`config.mk`:
```
export PLATFORM = asap7
export DESIGN_NAME = song_player
export DESIGN_NICKNAME = d
export VERILOG_FILES = /design/src/rtl/song_player_pkg.sv /design/src/rtl/song_player_beat_timer.sv /design/src/rtl/song_player.sv
export SDC_FILE = /design/constraint.sdc
export NUM_CORES = 1
export LEC_CHECK = 0
export BUFFER_PORTS_ARGS = -buffer_cell BUFx2_ASAP7_75t_R
export CAP_MARGIN = 10
export CORE_ASPECT_RATIO = 1.1
export CORE_MARGIN = 0.5
export CORE_UTILIZATION = 39
export CORNER = WC
export DETAILED_ROUTE_END_ITERATION = 7
export PLACE_DENSITY_LB_ADDON = 0.15
export SLEW_MARGIN = 10
export SYNTH_ARGS = -nofsm -noshare
export SYNTH_HDL_FRONTEND = slang
export SYNTH_SLANG_ARGS = --single-unit
```
`constraint.sdc`:
```
# times in ps, capacitances in fF
create_clock -name clk -period 670 [get_ports clk]
set_input_delay 33.5 -clock clk [delete_from_list [all_inputs] [get_ports clk]]
set_output_delay 33.5 -clock clk [all_outputs]
set_load 0.5 [all_outputs]
```
`src/rtl/song_player_pkg.sv`:
```
// Shared definitions for the piano autoplay path.
// Contents: note code constants, song ROM word field positions, sequencer
// state encoding and a helper that maps a ROM note field to a buzzer code.
package song_player_pkg;

  // Note codes: 0 is silence, 1..21 are playable keys, 31 marks end of song.
  localparam logic [4:0] NOTE_REST = 5'd0;
  localparam logic [4:0] NOTE_MIN  = 5'd1;
  localparam logic [4:0] NOTE_MAX  = 5'd21;
  localparam logic [4:0] NOTE_END  = 5'd31;

  // Song ROM word layout: [7:3] note code, [2:0] duration minus one.
  localparam int NOTE_MSB = 7;
  localparam int NOTE_LSB = 3;
  localparam int DUR_MSB  = 2;
  localparam int DUR_LSB  = 0;

  typedef enum logic [2:0] {
    ST_IDLE   = 3'd0,
    ST_FETCH  = 3'd1,
    ST_LOAD   = 3'd2,
    ST_PLAY   = 3'd3,
    ST_GAP    = 3'd4,
    ST_PAUSED = 3'd5,
    ST_DONE   = 3'd6
  } state_e;

  // Codes outside 1..21 (0 and the unused 22..30) are played as a rest.
  function automatic logic [4:0] play_code(input logic [4:0] note);
    logic [4:0] code;
    if ((note >= NOTE_MIN) && (note <= NOTE_MAX)) begin
      code = note;
    end else begin
      code = NOTE_REST;
    end
    return code;
  endfunction

endpackage

```
`src/rtl/song_player_beat_timer.sv`:
```
// beat_timer: loadable down-counter shared by note duration and gap timing.
// Ports:
//   clk, rst  - clock, asynchronous active-high reset
//   load      - load load_val this cycle (takes priority over en)
//   en        - decrement by one while nonzero; count holds when low
//   load_val  - value to load
//   zero      - count currently equals zero
module beat_timer #(
  parameter int CNT_W = 8
) (
  input  logic             clk,
  input  logic             rst,
  input  logic             load,
  input  logic             en,
  input  logic [CNT_W-1:0] load_val,
  output logic             zero
);

  logic [CNT_W-1:0] count_q;
  logic [CNT_W-1:0] count_d;

  // Next count: load, decrement while enabled, otherwise hold.
  always_comb begin
    count_d = count_q;
    if (load) begin
      count_d = load_val;
    end else if (en && (count_q != {CNT_W{1'b0}})) begin
      count_d = count_q - {{(CNT_W-1){1'b0}}, 1'b1};
    end else begin
      count_d = count_q;
    end
  end

  // Count register.
  always_ff @(posedge clk or posedge rst) begin
    if (rst) begin
      count_q <= {CNT_W{1'b0}};
    end else begin
      count_q <= count_d;
    end
  end

  assign zero = (count_q == {CNT_W{1'b0}});

endmodule

```
`src/rtl/song_player.sv`:
```
// song_player: autoplay sequencer and buzzer arbiter for the piano note path.
// Walks a song ROM of {note,duration} words and drives the 5-bit note code to
// the buzzer while a song runs; passes the live keyboard note through otherwise.
// Ports:
//   clk, rst   - system clock, asynchronous active-high reset
//   start      - 1-cycle pulse, begin song song_sel (accepted only when idle)
//   stop       - abort playback, highest priority
//   pause      - level, hold playback (silent) while high
//   song_sel   - song index; section base = song_sel << (ADDR_W-2)
//   live_note  - keyboard note code
//   rom_addr   - synchronous song ROM address (1-cycle read latency)
//   rom_data   - ROM word: [7:3] note, [2:0] duration-1
//   note_out   - registered note code to the buzzer
//   busy       - high from start accept until return to idle
//   done       - 1-cycle pulse on normal song completion
module song_player
  import song_player_pkg::*;
#(
  parameter int TICK_CYCLES = 12_500_000,
  parameter int GAP_CYCLES  = 1_000_000,
  parameter int ADDR_W      = 8
) (
  input  logic              clk,
  input  logic              rst,
  input  logic              start,
  input  logic              stop,
  input  logic              pause,
  input  logic [1:0]        song_sel,
  input  logic [4:0]        live_note,
  output logic [ADDR_W-1:0] rom_addr,
  input  logic [7:0]        rom_data,
  output logic [4:0]        note_out,
  output logic              busy,
  output logic              done
);

  localparam int SEC_W = ADDR_W - 2;
  localparam int CNT_W = $clog2(8 * TICK_CYCLES + 1);
  localparam logic [CNT_W-1:0] TICK_V   = CNT_W'(TICK_CYCLES);
  localparam logic [CNT_W-1:0] GAP_LOAD = CNT_W'(GAP_CYCLES - 1);
  localparam logic [CNT_W-1:0] CNT_ONE  = {{(CNT_W-1){1'b0}}, 1'b1};

  state_e            state_q, state_d;
  state_e            ret_q, ret_d;
  logic [4:0]        note_lat_q, note_lat_d;
  logic [4:0]        note_out_q, note_out_d;
  logic [ADDR_W-1:0] rom_addr_q, rom_addr_d;
  logic              busy_q, busy_d;
  logic              done_q, done_d;

  logic              tmr_load;
  logic              tmr_en;
  logic [CNT_W-1:0]  tmr_val;
  logic              tmr_zero;

  logic [4:0]        rom_note;
  logic [2:0]        rom_dur;
  logic [CNT_W-1:0]  play_load;
  logic [ADDR_W-1:0] base_addr;
  logic              last_word;

  assign rom_note  = rom_data[NOTE_MSB:NOTE_LSB];
  assign rom_dur   = rom_data[DUR_MSB:DUR_LSB];
  // The timer counts down to zero inclusive, so load one less than the
  // number of cycles the note should sound.
  assign play_load = (({{(CNT_W-3){1'b0}}, rom_dur} + CNT_ONE) * TICK_V) - CNT_ONE;
  assign base_addr = {song_sel, {SEC_W{1'b0}}};
  assign last_word = &rom_addr_q[SEC_W-1:0];

  beat_timer #(
    .CNT_W (CNT_W)
  ) u_timer (
    .clk      (clk),
    .rst      (rst),
    .load     (tmr_load),
    .en       (tmr_en),
    .load_val (tmr_val),
    .zero     (tmr_zero)
  );

  // Sequencer next-state, buzzer arbitration and timer control.
  always_comb begin
    state_d    = state_q;
    ret_d      = ret_q;
    note_lat_d = note_lat_q;
    note_out_d = note_out_q;
    rom_addr_d = rom_addr_q;
    busy_d     = busy_q;
    done_d     = 1'b0;
    tmr_load   = 1'b0;
    tmr_en     = 1'b0;
    tmr_val    = {CNT_W{1'b0}};

    if (stop && (state_q != ST_IDLE)) begin
      state_d    = ST_IDLE;
      note_out_d = NOTE_REST;
      busy_d     = 1'b0;
      tmr_load   = 1'b1;
    end else begin
      case (state_q)
        ST_IDLE: begin
          note_out_d = live_note;
          if (start && !stop) begin
            rom_addr_d = base_addr;
            note_out_d = NOTE_REST;
            busy_d     = 1'b1;
            state_d    = ST_FETCH;
          end else begin
            state_d = ST_IDLE;
          end
        end
        ST_FETCH: begin
          note_out_d = NOTE_REST;
          state_d    = ST_LOAD;
        end
        ST_LOAD: begin
          if (rom_note == NOTE_END) begin
            note_out_d = NOTE_REST;
            done_d     = 1'b1;
            state_d    = ST_DONE;
          end else begin
            note_lat_d = play_code(rom_note);
            note_out_d = play_code(rom_note);
            tmr_load   = 1'b1;
            tmr_val    = play_load;
            state_d    = ST_PLAY;
          end
        end
        ST_PLAY: begin
          // Expiry beats pause; a cycle that enters pause still consumes
          // its count because the note was audible during it.
          if (tmr_zero) begin
            note_out_d = NOTE_REST;
            tmr_load   = 1'b1;
            tmr_val    = GAP_LOAD;
            state_d    = ST_GAP;
          end else if (pause) begin
            tmr_en     = 1'b1;
            note_out_d = NOTE_REST;
            ret_d      = ST_PLAY;
            state_d    = ST_PAUSED;
          end else begin
            tmr_en = 1'b1;
          end
        end
        ST_GAP: begin
          note_out_d = NOTE_REST;
          if (tmr_zero) begin
            if (last_word) begin
              done_d  = 1'b1;
              state_d = ST_DONE;
            end else begin
              rom_addr_d = rom_addr_q + {{(ADDR_W-1){1'b0}}, 1'b1};
              state_d    = ST_FETCH;
            end
          end else if (pause) begin
            tmr_en  = 1'b1;
            ret_d   = ST_GAP;
            state_d = ST_PAUSED;
          end else begin
            tmr_en = 1'b1;
          end
        end
        ST_PAUSED: begin
          if (!pause) begin
            state_d = ret_q;
            if (ret_q == ST_PLAY) begin
              note_out_d = note_lat_q;
            end else begin
              note_out_d = NOTE_REST;
            end
          end else begin
            note_out_d = NOTE_REST;
          end
        end
        ST_DONE: begin
          busy_d     = 1'b0;
          note_out_d = live_note;
          state_d    = ST_IDLE;
        end
        default: begin
          busy_d     = 1'b0;
          note_out_d = NOTE_REST;
          state_d    = ST_IDLE;
        end
      endcase
    end
  end

  // State and output registers.
  always_ff @(posedge clk or posedge rst) begin
    if (rst) begin
      state_q    <= ST_IDLE;
      ret_q      <= ST_PLAY;
      note_lat_q <= NOTE_REST;
      note_out_q <= NOTE_REST;
      rom_addr_q <= {ADDR_W{1'b0}};
      busy_q     <= 1'b0;
      done_q     <= 1'b0;
    end else begin
      state_q    <= state_d;
      ret_q      <= ret_d;
      note_lat_q <= note_lat_d;
      note_out_q <= note_out_d;
      rom_addr_q <= rom_addr_d;
      busy_q     <= busy_d;
      done_q     <= done_d;
    end
  end

  assign rom_addr = rom_addr_q;
  assign note_out = note_out_q;
  assign busy     = busy_q;
  assign done     = done_q;

endmodule

```
Word-level counts from Yosys, hierarchy flattened

Cells that the tools add are included.

Output and inout bits: 15
Flip-flop bits (word level): 53
Logic and storage cells: 103
Bits of input ports: 20

Magnitude comparators: 2
Reduce and logical (&&, ||, !) cells: 19
$mul: 1
Equal/unequal tests: 19
Mux-type cells: 48
$add $sub $neg: 4
Bitwise gates (word level): 2

Operators by type and width:

| kind                  | number |
|---|---|
| $mux 27               | 4 |
| $pmux 27 s2           | 1 |
| $sub 27x1->27 const B | 2 |
| $mux 5                | 8 |
| $mux 3                | 11 |
| $logic_not 27->1      | 1 |
| $reduce_bool 27->1    | 1 |
| $pmux 5 s5            | 1 |
| $mux 8                | 3 |
| $mul 4x19->22 const B | 1 |
| $mux 20               | 1 |
| $pmux 3 s6            | 1 |
| $pmux 8 s2            | 1 |
| $ne 2x2->1 const B    | 7 |
| $mux 1                | 13 |
| $reduce_and 6->1      | 2 |
| $eq 3x2->1 const B    | 3 |
| $eq 3x3->1 const B    | 3 |
| $add 8x1->8 const B   | 1 |
| $ne 3x3->1 const B    | 2 |
| $pmux 1 s2            | 3 |
| $pmux 3 s2            | 1 |
| $reduce_bool 2->1     | 3 |
| $eq 5x5->1 const B    | 1 |
| other kinds (16)      | 20 |

Logic depth before layout (Yosys ltp)

Gate-level depths: netlist (run 1).

Depth in word-level cells: 7
Depth in mapped cells: 10
Mapped depth without buffers: 6

Modules after synthesis

From an unflattened synthesis (run 1), not the netlist that was laid out.

Cell total of the unflattened synthesis: 418
Area, all modules: 56.949 um2

Modules (own cells, without submodules):

| module      | sequential area each (um2) | cells an instance | times used | area each (um2) |
|---|---|---|---|---|
| beat_timer  | 10.235                     | 201               | 1          | 29.073 |
| song_player | 9.477                      | 217               | 1          | 27.877 |

Worst setup path after synthesis (run 1)

No wires, ideal clock.

Path type: reg2reg
From: register u_timer.count_q[4]
To: register u_timer.count_q[1]
Path buffers: 2
Library setup time: 37.7 ps
Slack: 179.4 ps
Stages on the path, launching flop included: 9
Required time: 632.3 ps
Arrival: 452.9 ps
Cells stage by stage: DFFASRHQNx1 AND5x2 AND4x2 AO32x1 BUFx6f NOR2x2 BUFx6f AO32x1 AOI21x1

Word-level cells in the longest chain between the ends: 6
Elaborated cells between the ends (all ways): 14
Classes of those cells: 10 x mux; 4 x reduce/logical

Ends and longest elaborated chain:

| item                               | RTL line                     | source |
|---|---|---|
| from (decl)                        | song_player_beat_timer.sv:19 | `logic [CNT_W-1:0] count_q;` |
| from (signal assigned)             | song_player_beat_timer.sv:37 | `count_q <= {CNT_W{1'b0}};` |
| from (signal assigned)             | song_player_beat_timer.sv:39 | `count_q <= count_d;` |
| $logic_not 27->1                   | song_player_beat_timer.sv:43 | `assign zero = (count_q == {CNT_W{1'b0}});` |
| $mux 1                             | song_player.sv:148           | `if (tmr_zero) begin` |
| $mux 1                             | n/a                          |  |
| $mux 1                             | song_player.sv:94            | `if (stop && (state_q != ST_IDLE)) begin` |
| $logic_and 1x1->1                  | song_player_beat_timer.sv:27 | `end else if (en && (count_q != {CNT_W{1'b0}})) begin` |
| $reduce_bool 2->1 (no source line) | n/a                          |  |

Parallel ways exist; a longest one is shown, timed or not.
A chain may end at the register's enable or synchronous reset.

Worst setup path after layout (run 1)

From: register u_timer.count_q[5]
To: register u_timer.count_q[4]

Same word-level chain as after synthesis.

==> results.sh, run 1 <==
export IMPL_outcome="completed"
export IMPL_gp_congestion=0.5541
export IMPL_finalNetCount=500
export IMPL_core_area_sq_um=135.2
export IMPL_critPathCaptureType="flop"
export IMPL_cp_cell_sequence="AND5x2, AND4x2, AND3x1, OAI21x1, OA211x2, AO21x1"
export IMPL_hold_start="rom_data[5]"
export IMPL_finalCritPeriodShare_pct=87.40
export IMPL_critPathTopFamily="simple AND/OR/NAND/NOR gates"
export IMPL_async_flop_share_pct=100.0
export IMPL_start_util_pct=39.57
export IMPL_clock_path_buffers=2
export IMPL_hold_class="primary input to flop"
export IMPL_htreeDepth=2
export IMPL_slew_headroom_pct=32.77
export IMPL_powerDensity_nw_per_um2=6764
export IMPL_grt_pass1_wl_um=1835
export IMPL_cts_sinks=52
export IMPL_pre_cts_ws_ps=93.54
export IMPL_r2r_start="u_timer.count_q[5]$_DFFE_PP0P_"
export IMPL_wl_um=1150
export IMPL_dieArea_sq_um=161.6
export IMPL_grt_max_degree=32
export IMPL_dr_pass1_iters=3
export IMPL_hpwl_um=848.1
export IMPL_area_growth_pct=12.76
export IMPL_syn_instance_count=392
export IMPL_p_sw_share_pct=43.75
export IMPL_synthTopCellsByArea="DFFASRHQNx1 37%, AO21x1 5.2%, AND3x1 4.4%"
export IMPL_cts_root_buf="BUFx4"
export IMPL_fp_dieW_um=12.17
export IMPL_cp_slowest_cell="DFFASRHQNx1"
export IMPL_ant_nets=0
export IMPL_clkPwrFrac_pct=9.8
export IMPL_worst_slew_pin_slew_ps=215.1
export IMPL_utilization_pct=44.62
export IMPL_startpoint="u_timer.count_q[5]$_DFFE_PP0P_"
export IMPL_num_rows=45
export IMPL_rsz0062_at_grt="false"
export IMPL_yosys_area_top_type="DFFASRHQNx1"
export IMPL_peakVddDrop_mv=3.298
export IMPL_cp_slowest_stage_delay_ps=127
export IMPL_clock_fmax_mhz=1708
export IMPL_synth_top_area_share_pct=36.86
export IMPL_synthFlopType="DFFASRHQNx1"
export IMPL_fin_setup_tns_ps=0
export IMPL_clock_latency_ps=87
export IMPL_finalMaxSlewViolations=0
export IMPL_postCtsSetupBuffers=0
export IMPL_drive_above_1_share_pct=28.07
export IMPL_grt_pass1_vias=3665
export IMPL_setup_viol=0
export IMPL_synth_distinct_cells=43
export IMPL_internal_power_w=0.0002289
export IMPL_required_ps=756
export IMPL_crit_fanout=14
export IMPL_p_comb_share_pct=57.1
export IMPL_synth_avg_cell_area_sq_um=0.1364
export IMPL_layout_common_cells="55 x BUFx2, 52 x DFFASRHQNx1, 52 x TIEHIx1"
export IMPL_setup_ws_ps=84.45
export IMPL_numCtsBuffers=5
export IMPL_wl_per_cell_um=2.014
export IMPL_track_usage_pct=8.777
export IMPL_yosysWarnings=1
export IMPL_synth_seq_cells=52
export IMPL_leakagePower_nw=572.9
export IMPL_route_detailed_drc=0
export IMPL_drt_vias_per_instance=7.159
export IMPL_hold_violations=0
export IMPL_crit_type="flop to flop"
export IMPL_ys_seq_area_share_pct=36.86
export IMPL_cts_tree="done"
export IMPL_clk_pin_slew_worst_paths_ps=46
export IMPL_die_h_um=13.28
export IMPL_timing_max_cap_violations=0
export IMPL_cp_arrival_ps=671
export IMPL_drt_iter0_markers=78
export IMPL_finClkSkew_ps=6.805
export IMPL_p_seq_share_pct=33.1
export IMPL_p_switching_w=0.0001784
export IMPL_via_count=4088
export IMPL_fill_cells=721
export IMPL_startpoint_type="flop"
export IMPL_gr_total_overflow=0
export IMPL_ios=35
export IMPL_portBuffers=34
export IMPL_crit_buf_inv=0
export IMPL_netlist_area_sq_um=53.48
export IMPL_diodes=0
export IMPL_layout_commonest_cell="BUFx2"
export IMPL_period_needed_ps=585.6
[worst register-to-register path, delay by kind of cell, from the launching register on]
kind	cells	stage delay, ps
DFF	1	127
AOI/OAI and AO/OA	3	218
and+or+nand+nor	3	241
[sequential cells by signal, summed over array words and instances (netlist names)]
register / flops
note_lat_q: 5
u_timer.count_q: 27
ret_q: 2
done: 1
rom_addr: 8
note_out: 5
state_q: 3
busy: 1
[routing by layer]
| layer | track usage [%] | wire (um) |
|---|---|---|
| M7 | 0 | 0 |
| M6 | 0 | 0 |
| M5 | 1.812 | 22 |
| M4 | 1.622 | 71 |
| M3 | 19.19 | 603 |
| M2 | 19.78 | 452 |
[cells in the mapped netlist (3+ instances only)]
| cell type | n |
|---|---|
| XNOR2x2 | 3 |
| XOR2x2 | 5 |
| OA21x2 | 18 |
| AND3x1 | 27 |
| BUFx2 | 7 |
| AND4x1 | 19 |
| INVx1 | 47 |
| BUFx3 | 6 |
| OR3x1 | 17 |
| AND5x1 | 5 |
| NOR2x1 | 12 |
| AO222x2 | 3 |
| OR2x2 | 3 |
| BUFx6f | 7 |
| OR4x1 | 4 |
| AOI211x1 | 3 |
| OAI21x1 | 11 |
| BUFx4f | 4 |
| OA211x2 | 6 |
| AND2x2 | 20 |
| AO32x1 | 6 |
| AOI21x1 | 11 |
| NAND2x1 | 16 |
| AO21x2 | 3 |
| NAND3x1 | 4 |
| AOI22x1 | 13 |
| AO22x1 | 8 |
| OAI22x1 | 3 |
| AO21x1 | 32 |
| DFFASRHQNx1 | 52 |
[through the flow]
stage / instances / power [W] / hold WS [ps] / area, sq um
floorplan: 443 / 0.0003546 / 34.85 / 55.71
global placement: 552 / 0.0003665 / 75.95 / 58.63
detailed placement: 552 / 0.0003675 / 75.45 / 58.63
CTS: 570 / 0.0004086 / 0.3693 / 60.23
global route: 571 / 0.0004258 / 0.8603 / 60.30
finish: 571 / 0.0004079 / 5.640 / 60.30
[path summary, 6_finish.rpt]
path | to | slack [ps] | cells past startpoint
max in group asynchronous | u_timer.count_q[11]$_DFFE_PP0P_ | 476 | 4
setup / recovery | u_timer.count_q[4]$_DFFE_PP0P_ | 84 | 6
min in group asynchronous | u_timer.count_q[26]$_DFFE_PP0P_ | 18 | 3
setup reg to reg | u_timer.count_q[4]$_DFFE_PP0P_ | 84 | 6
hold reg to reg | u_timer.count_q[26]$_DFFE_PP0P_ | 84 | 1
hold / removal | note_lat_q[2]$_DFFE_PP0P_ | 6 | 3
[what timing repair did]
| item | 4_1_cts | 5_1_grt |
|---|---|---|
| resized for setup | 0 | 0 |
| endpoints found under the hold margin | 37 | 1 |
| hold buffers | 10 | 1 |
[final cells by class]
class	instances	area (sq um)	share of cell area (%)
multi-input cells	265	28.52	47.29
flip-flops and latches	52	19.71	32.69
repair buffers	56	4.126	6.842
well taps	90	2.624	4.352
tie cells	52	2.274	3.772
inverters	48	2.172	3.603
clock buffers	6	0.7144	1.185
clock inverters	2	0.1604	0.2660
[kinds of logic after synthesis]
kind of cell | share of synthesized area [%]
other cells | 0.08179
flops | 36.86
xor+xnor | 2.399
compound gates | 26.69
simple gates | 24.24
buf+inv | 9.733
[power groups by stage]
stage | combinational, W | clock [W] | sequential (W)
2_1_floorplan | 0.000226 | 0 | 0.000129
3_3_place_gp | 0.000230 | 0 | 0.000136
3_5_place_dp | 0.000231 | 0 | 0.000137
4_1_cts | 0.000232 | 0.0000418 | 0.000135
5_1_grt | 0.000244 | 0.0000442 | 0.000137
6_report | 0.000233 | 0.0000402 | 0.000135
Power figures use the tool's default switching activity.
==> run 2: changes to the inputs <==
HOLD_SLACK_MARGIN = 10.0   (was default)
==> run 2 against run 1 <==
Compared with the run above: flip-flop and latch count unchanged; maximum frequency is 0.11% higher; clock power about the same; utilization is 0.49 points higher; die area is the same; register-to-register slack barely moved; wire length is 0.61% higher; count of clock-buffer cells in the layout stayed put; first-iteration DRC count grew 29%; cell area rose by 1.1%; largest cell class unchanged; via count increased by 1.6%.
==> results.sh, run 2 (same netlist as run 1, synthesis figures left out) <==
export IMPL_outcome="completed"
export IMPL_clock_path_buffers=2
export IMPL_core_area_sq_um=135.2
export IMPL_cp_slowest_cell="DFFASRHQNx1"
export IMPL_via_count=4152
export IMPL_crit_fanout=14
export IMPL_num_rows=45
export IMPL_leakagePower_nw=581.4
export IMPL_finalMaxSlewViolations=0
export IMPL_timing_rr_end="u_timer.count_q[4]$_DFFE_PP0P_"
export IMPL_wl_um=1157
export IMPL_r2r_slack_ps=85
export IMPL_die_h_um=13.28
export IMPL_ios=35
export IMPL_ctsHoldBuffers=18
export IMPL_clk_pin_slew_worst_paths_ps=45
export IMPL_cp_slowest_stage_delay_ps=127
export IMPL_dpl_cell_count=552
export IMPL_timing_max_cap_violations=0
export IMPL_setup_viol=0
export IMPL_clock_latency_ps=86
export IMPL_place_area_sq_um=58.63
export IMPL_peakVddDrop_mv=3.297
export IMPL_drive_above_1_share_pct=29.39
export IMPL_grt_max_degree=32
export IMPL_drt_iter0_markers=101
export IMPL_hold_class="primary input to async pin"
export IMPL_hpwl_um=848.1
export IMPL_htreeDepth=2
export IMPL_finalCritPeriodShare_pct=87.29
export IMPL_grt_pass1_vias=3700
export IMPL_numCtsBuffers=5
export IMPL_period_needed_ps=584.9
export IMPL_portBuffers=34
export IMPL_layout_commonest_cell="BUFx2"
export IMPL_diodes=0
export IMPL_finClkSkew_ps=6.300
export IMPL_cts_resized=0
export IMPL_cts_tree="done"
export IMPL_final_cell_area_sq_um=60.96
export IMPL_cp_cell_sequence="AND5x2, AND4x2, AND3x1, OAI21x1, OA211x2, AO21x1"
export IMPL_grt_pass1_wl_um=1856
export IMPL_cts_sinks=52
export IMPL_startpoint_type="flop"
export IMPL_track_usage_pct=8.852
export IMPL_fill_cells=718
export IMPL_gr_total_overflow=0
export IMPL_required_ps=756
export IMPL_stdcell_count=580
export IMPL_start_util_pct=39.57
export IMPL_hold_violations=0
export IMPL_ant_nets=0
export IMPL_cp_arrival_ps=670
export IMPL_cts_root_buf="BUFx4"
export IMPL_worst_slew_pin_slew_ps=214.6
export IMPL_finalNetCount=509
export IMPL_rsz0062_at_grt="false"
export IMPL_fin_setup_tns_ps=0
export IMPL_largest_register="u_timer.count_q"
export IMPL_r2r_start="u_timer.count_q[5]$_DFFE_PP0P_"
export IMPL_crit_type="flop to flop"
export IMPL_crit_buf_inv=0
export IMPL_fp_dieW_um=12.17
export IMPL_critPathCaptureType="flop"
export IMPL_dieArea_sq_um=161.6
export IMPL_wl_per_cell_um=1.995
export IMPL_drt_vias_per_instance=7.159
export IMPL_critPathTopFamily="simple AND/OR/NAND/NOR gates"
export IMPL_clock_fmax_mhz=1710
export IMPL_powerDensity_nw_per_um2=6705
export IMPL_route_detailed_drc=0
export IMPL_postCtsSetupBuffers=0
export IMPL_gp_congestion=0.5541
export IMPL_largest_reg_flops=27
export IMPL_reg2reg_depth=6
export IMPL_area_growth_pct=13.99
export IMPL_layout_common_cells="64 x BUFx2, 52 x DFFASRHQNx1, 52 x TIEHIx1"
export IMPL_dr_pass1_iters=4
export IMPL_slew_headroom_pct=32.94
-- run 2: cell count changes in the layout (fill, tap and decap cells not counted), sizes merged --
cell	before	now
BUF	62	71
-- run 2: power breakdown --
part | internal (W) | leakage (nW) | switching [W] | total [W]
sequential | 0.000103 | 112 | 0.0000316 | 0.000135
clock | 0.0000166 | 15.0 | 0.0000234 | 0.0000401
combinational | 0.000110 | 455 | 0.000124 | 0.000234
-- run 2: worst max path at each step --
stage               cells after the start  slack, ps                         endpoint                      startpoint
detailed placement                      6         94   u_timer.count_q[4]$_DFFE_PP0P_  u_timer.count_q[5]$_DFFE_PP0P_
CTS                                     6         93   u_timer.count_q[1]$_DFFE_PP0P_  u_timer.count_q[5]$_DFFE_PP0P_
global route                            8         73  u_timer.count_q[18]$_DFFE_PP0P_          state_q[0]$_DFFE_PP0P_
global placement                        6        105   u_timer.count_q[4]$_DFFE_PP0P_  u_timer.count_q[5]$_DFFE_PP0P_
finish                                  6         85   u_timer.count_q[4]$_DFFE_PP0P_  u_timer.count_q[5]$_DFFE_PP0P_
floorplan                               8        179   u_timer.count_q[1]$_DFFE_PP0P_  u_timer.count_q[4]$_DFFE_PP0P_
-- run 2: per-stage QoR --
stage                     util (%)  hold slack, ps  setup slack [ps]  total power (W)
final                        45.10           18.33             85.12        0.0004087
after global routing         45.10           17.78             73.31        0.0004266
after CTS                    44.99           11.80             92.93        0.0004092
after detailed placement     43.38           75.45             93.54        0.0003675
after global placement       43.38           75.95             105.2        0.0003665
after floorplan                  -           34.85             179.4        0.0003546
-- run 2: area by class of cell --
type                       count  area, sq um  area share (%)
inverter                      48        2.172           3.564
tap                           90        2.624           4.305
multi-input combinational    265        28.52           46.78
tie                           52        2.274           3.731
timing repair buffer          65        4.782           7.845
clock buffer                   6       0.7144           1.172
sequential                    52        19.71           32.34
clock inverter                 2       0.1604          0.2631
-- run 2: worst min-delay path, cell delays in order --
cell and delay [ps]:
BUFx2 23, BUFx2 27, INVx2 79
-- run 2: metal layers --
metal / up-vias / track usage, % / wire length (um)
M5: 0 / 1.812 / 23
M7: - / 0 / 0
M1: 1548 / - / -
M3: 222 / 19.28 / 604
M4: 25 / 1.647 / 81
M6: 0 / 0 / 0
M2: 2357 / 20.03 / 448
==> run 3: changes to the inputs <==
PLACE_DENSITY_LB_ADDON = default   (was 0.15)
==> run 3 against run 2 <==
Compared with the run above: wire length down 2.9%; largest cell class unchanged; cell count down 1.0%; sequential share of layout area up 0.26 points; clock skew up 0.41 ps; register-to-register slack about the same; total power down 1.2%; die area unchanged; sequential power about the same; combinational power down 3%; setup slack better by 0.29 ps.
==> results.sh, run 3 (same netlist as run 1, synthesis figures left out) <==
export IMPL_outcome="completed"
export IMPL_startpoint_type="flop"
export IMPL_htreeDepth=2
export IMPL_drive_above_1_share_pct=28.51
export IMPL_finalCritPeriodShare_pct=87.25
export IMPL_required_ps=754
export IMPL_powerDensity_nw_per_um2=6679
export IMPL_ios=35
export IMPL_worst_slew_pin_slew_ps=208.2
export IMPL_finalMaxSlewViolations=0
export IMPL_finalNetCount=504
export IMPL_clock_latency_ps=86
export IMPL_multi_input_area_sq_um=28.52
export IMPL_num_rows=45
export IMPL_cts_root_buf="BUFx4"
export IMPL_hold_violations=0
export IMPL_peakVddDrop_mv=2.584
export IMPL_clock_path_buffers=2
export IMPL_numCtsBuffers=5
export IMPL_stdcell_count=574
export IMPL_die_h_um=13.28
export IMPL_setup_viol=0
export IMPL_wl_per_cell_um=1.958
export IMPL_largest_reg_flops=27
export IMPL_wl_um=1124
export IMPL_setup_ws_ps=85.42
export IMPL_dieArea_sq_um=161.6
export IMPL_grt_pass1_wl_um=1845
export IMPL_track_usage_pct=8.747
export IMPL_start_util_pct=39.57
export IMPL_gr_total_overflow=0
export IMPL_drt_vias_per_instance=7.132
export IMPL_area_growth_pct=13.09
export IMPL_portBuffers=34
export IMPL_hpwl_um=836.1
export IMPL_cts_tree="done"
export IMPL_reg2reg_depth=6
export IMPL_ant_nets=0
export IMPL_timing_max_cap_violations=0
export IMPL_ctsHoldBuffers=17
export IMPL_gp_congestion=0.5504
export IMPL_fill_cells=713
export IMPL_fin_setup_tns_ps=0
export IMPL_route_detailed_drc=0
export IMPL_layout_commonest_cell="BUFx2"
export IMPL_rsz0062_at_grt="false"
export IMPL_period_needed_ps=584.6
export IMPL_grt_pass1_vias=3775
export IMPL_place_area_sq_um=58.36
export IMPL_slew_headroom_pct=34.95
export IMPL_drt_iter0_markers=163
export IMPL_cts_sinks=52
export IMPL_grt_max_degree=31
export IMPL_dr_pass1_iters=3
export IMPL_hold_class="primary input to async pin"
export IMPL_cts_resized=0
export IMPL_dpl_cell_count=549
export IMPL_leakagePower_nw=573.2
export IMPL_postCtsSetupBuffers=0
export IMPL_via_count=4094
export IMPL_critPathCaptureType="flop"
export IMPL_fp_dieW_um=12.17
export IMPL_final_cell_area_sq_um=60.48
export IMPL_clock_fmax_mhz=1711
export IMPL_diodes=0
export IMPL_crit_fanout=14
export IMPL_layout_common_cells="60 x BUFx2, 52 x DFFASRHQNx1, 52 x TIEHIx1"
export IMPL_finClkSkew_ps=6.715
export IMPL_ff_latch_area_sq_um=19.71
export IMPL_core_area_sq_um=135.2
export IMPL_largest_register="u_timer.count_q"
export IMPL_cp_arrival_ps=669
export IMPL_clk_pin_slew_worst_paths_ps=43
export IMPL_pre_cts_ws_ps=92.92
export IMPL_crit_type="flop to flop"
-- run 3: cell types whose count changed in the layout (fill, tap and decap cells not counted) --
cell   change
INVx3      -1
BUFx2      -4
BUFx5      -1
-- run 3: cell type report --
class / count / share of cell area, %
Tie cell: 52 / 3.761
Inverter: 48 / 3.592
Multi-Input combinational cell: 265 / 47.16
Sequential cell: 52 / 32.59
Tap cell: 90 / 4.339
Clock inverter: 1 / 0.1446
Clock buffer: 6 / 1.181
Timing Repair Buffer: 60 / 7.232
-- run 3: report_power, final --
part | total, W | switching (W) | internal, W
clock network | 0.0000390 | 0.0000229 | 0.0000161
logic | 0.000227 | 0.000119 | 0.000108
registers | 0.000137 | 0.0000341 | 0.000103
-- run 3: worst paths after layout --
kind,startpoint,end,slack (ps)
worst min-delay path,rst,note_lat_q[2]$_DFFE_PP0P_,13
min in group clk,live_note[2],note_out[2]$_DFFE_PP0P_,14
worst max register to register,u_timer.count_q[4]$_DFFE_PP0P_,u_timer.count_q[4]$_DFFE_PP0P_,85
worst max-delay path,u_timer.count_q[4]$_DFFE_PP0P_,u_timer.count_q[4]$_DFFE_PP0P_,85
worst min register to register,u_timer.count_q[26]$_DFFE_PP0P_,u_timer.count_q[26]$_DFFE_PP0P_,86
max in group asynchronous,rst,u_timer.count_q[8]$_DFFE_PP0P_,476
-- run 3: metal layers --
metal,vias to the layer above,track usage [%],part of all wire (%),wire length (um)
M7,-,0,0,0
M6,0,0,0,0
M5,0,1.531,1.3,15
M4,18,1.450,6.4,72
M3,187,18.72,53,593
M2,2352,20.64,40,444
M1,1537,-,-,-
-- run 3: stage by stage --
step | util, % | total power (W) | hold WS (ps)
finish | 44.75 | 0.0004040 | 12.70
global route | 44.75 | 0.0004217 | 10.37
CTS | 44.69 | 0.0004044 | 10.32
detailed placement | 43.18 | 0.0003642 | 76.68
global placement | 43.18 | 0.0003620 | 75.92
floorplan | - | 0.0003546 | 34.85
-- run 3: critical path: stages, from the launching register on --
cell and delay [ps]:
DFFASRHQNx1 130, AND5x2 80, AND4x2 68, AND3x1 89, OAI21x1 87, OA211x2 92
AO21x1 36
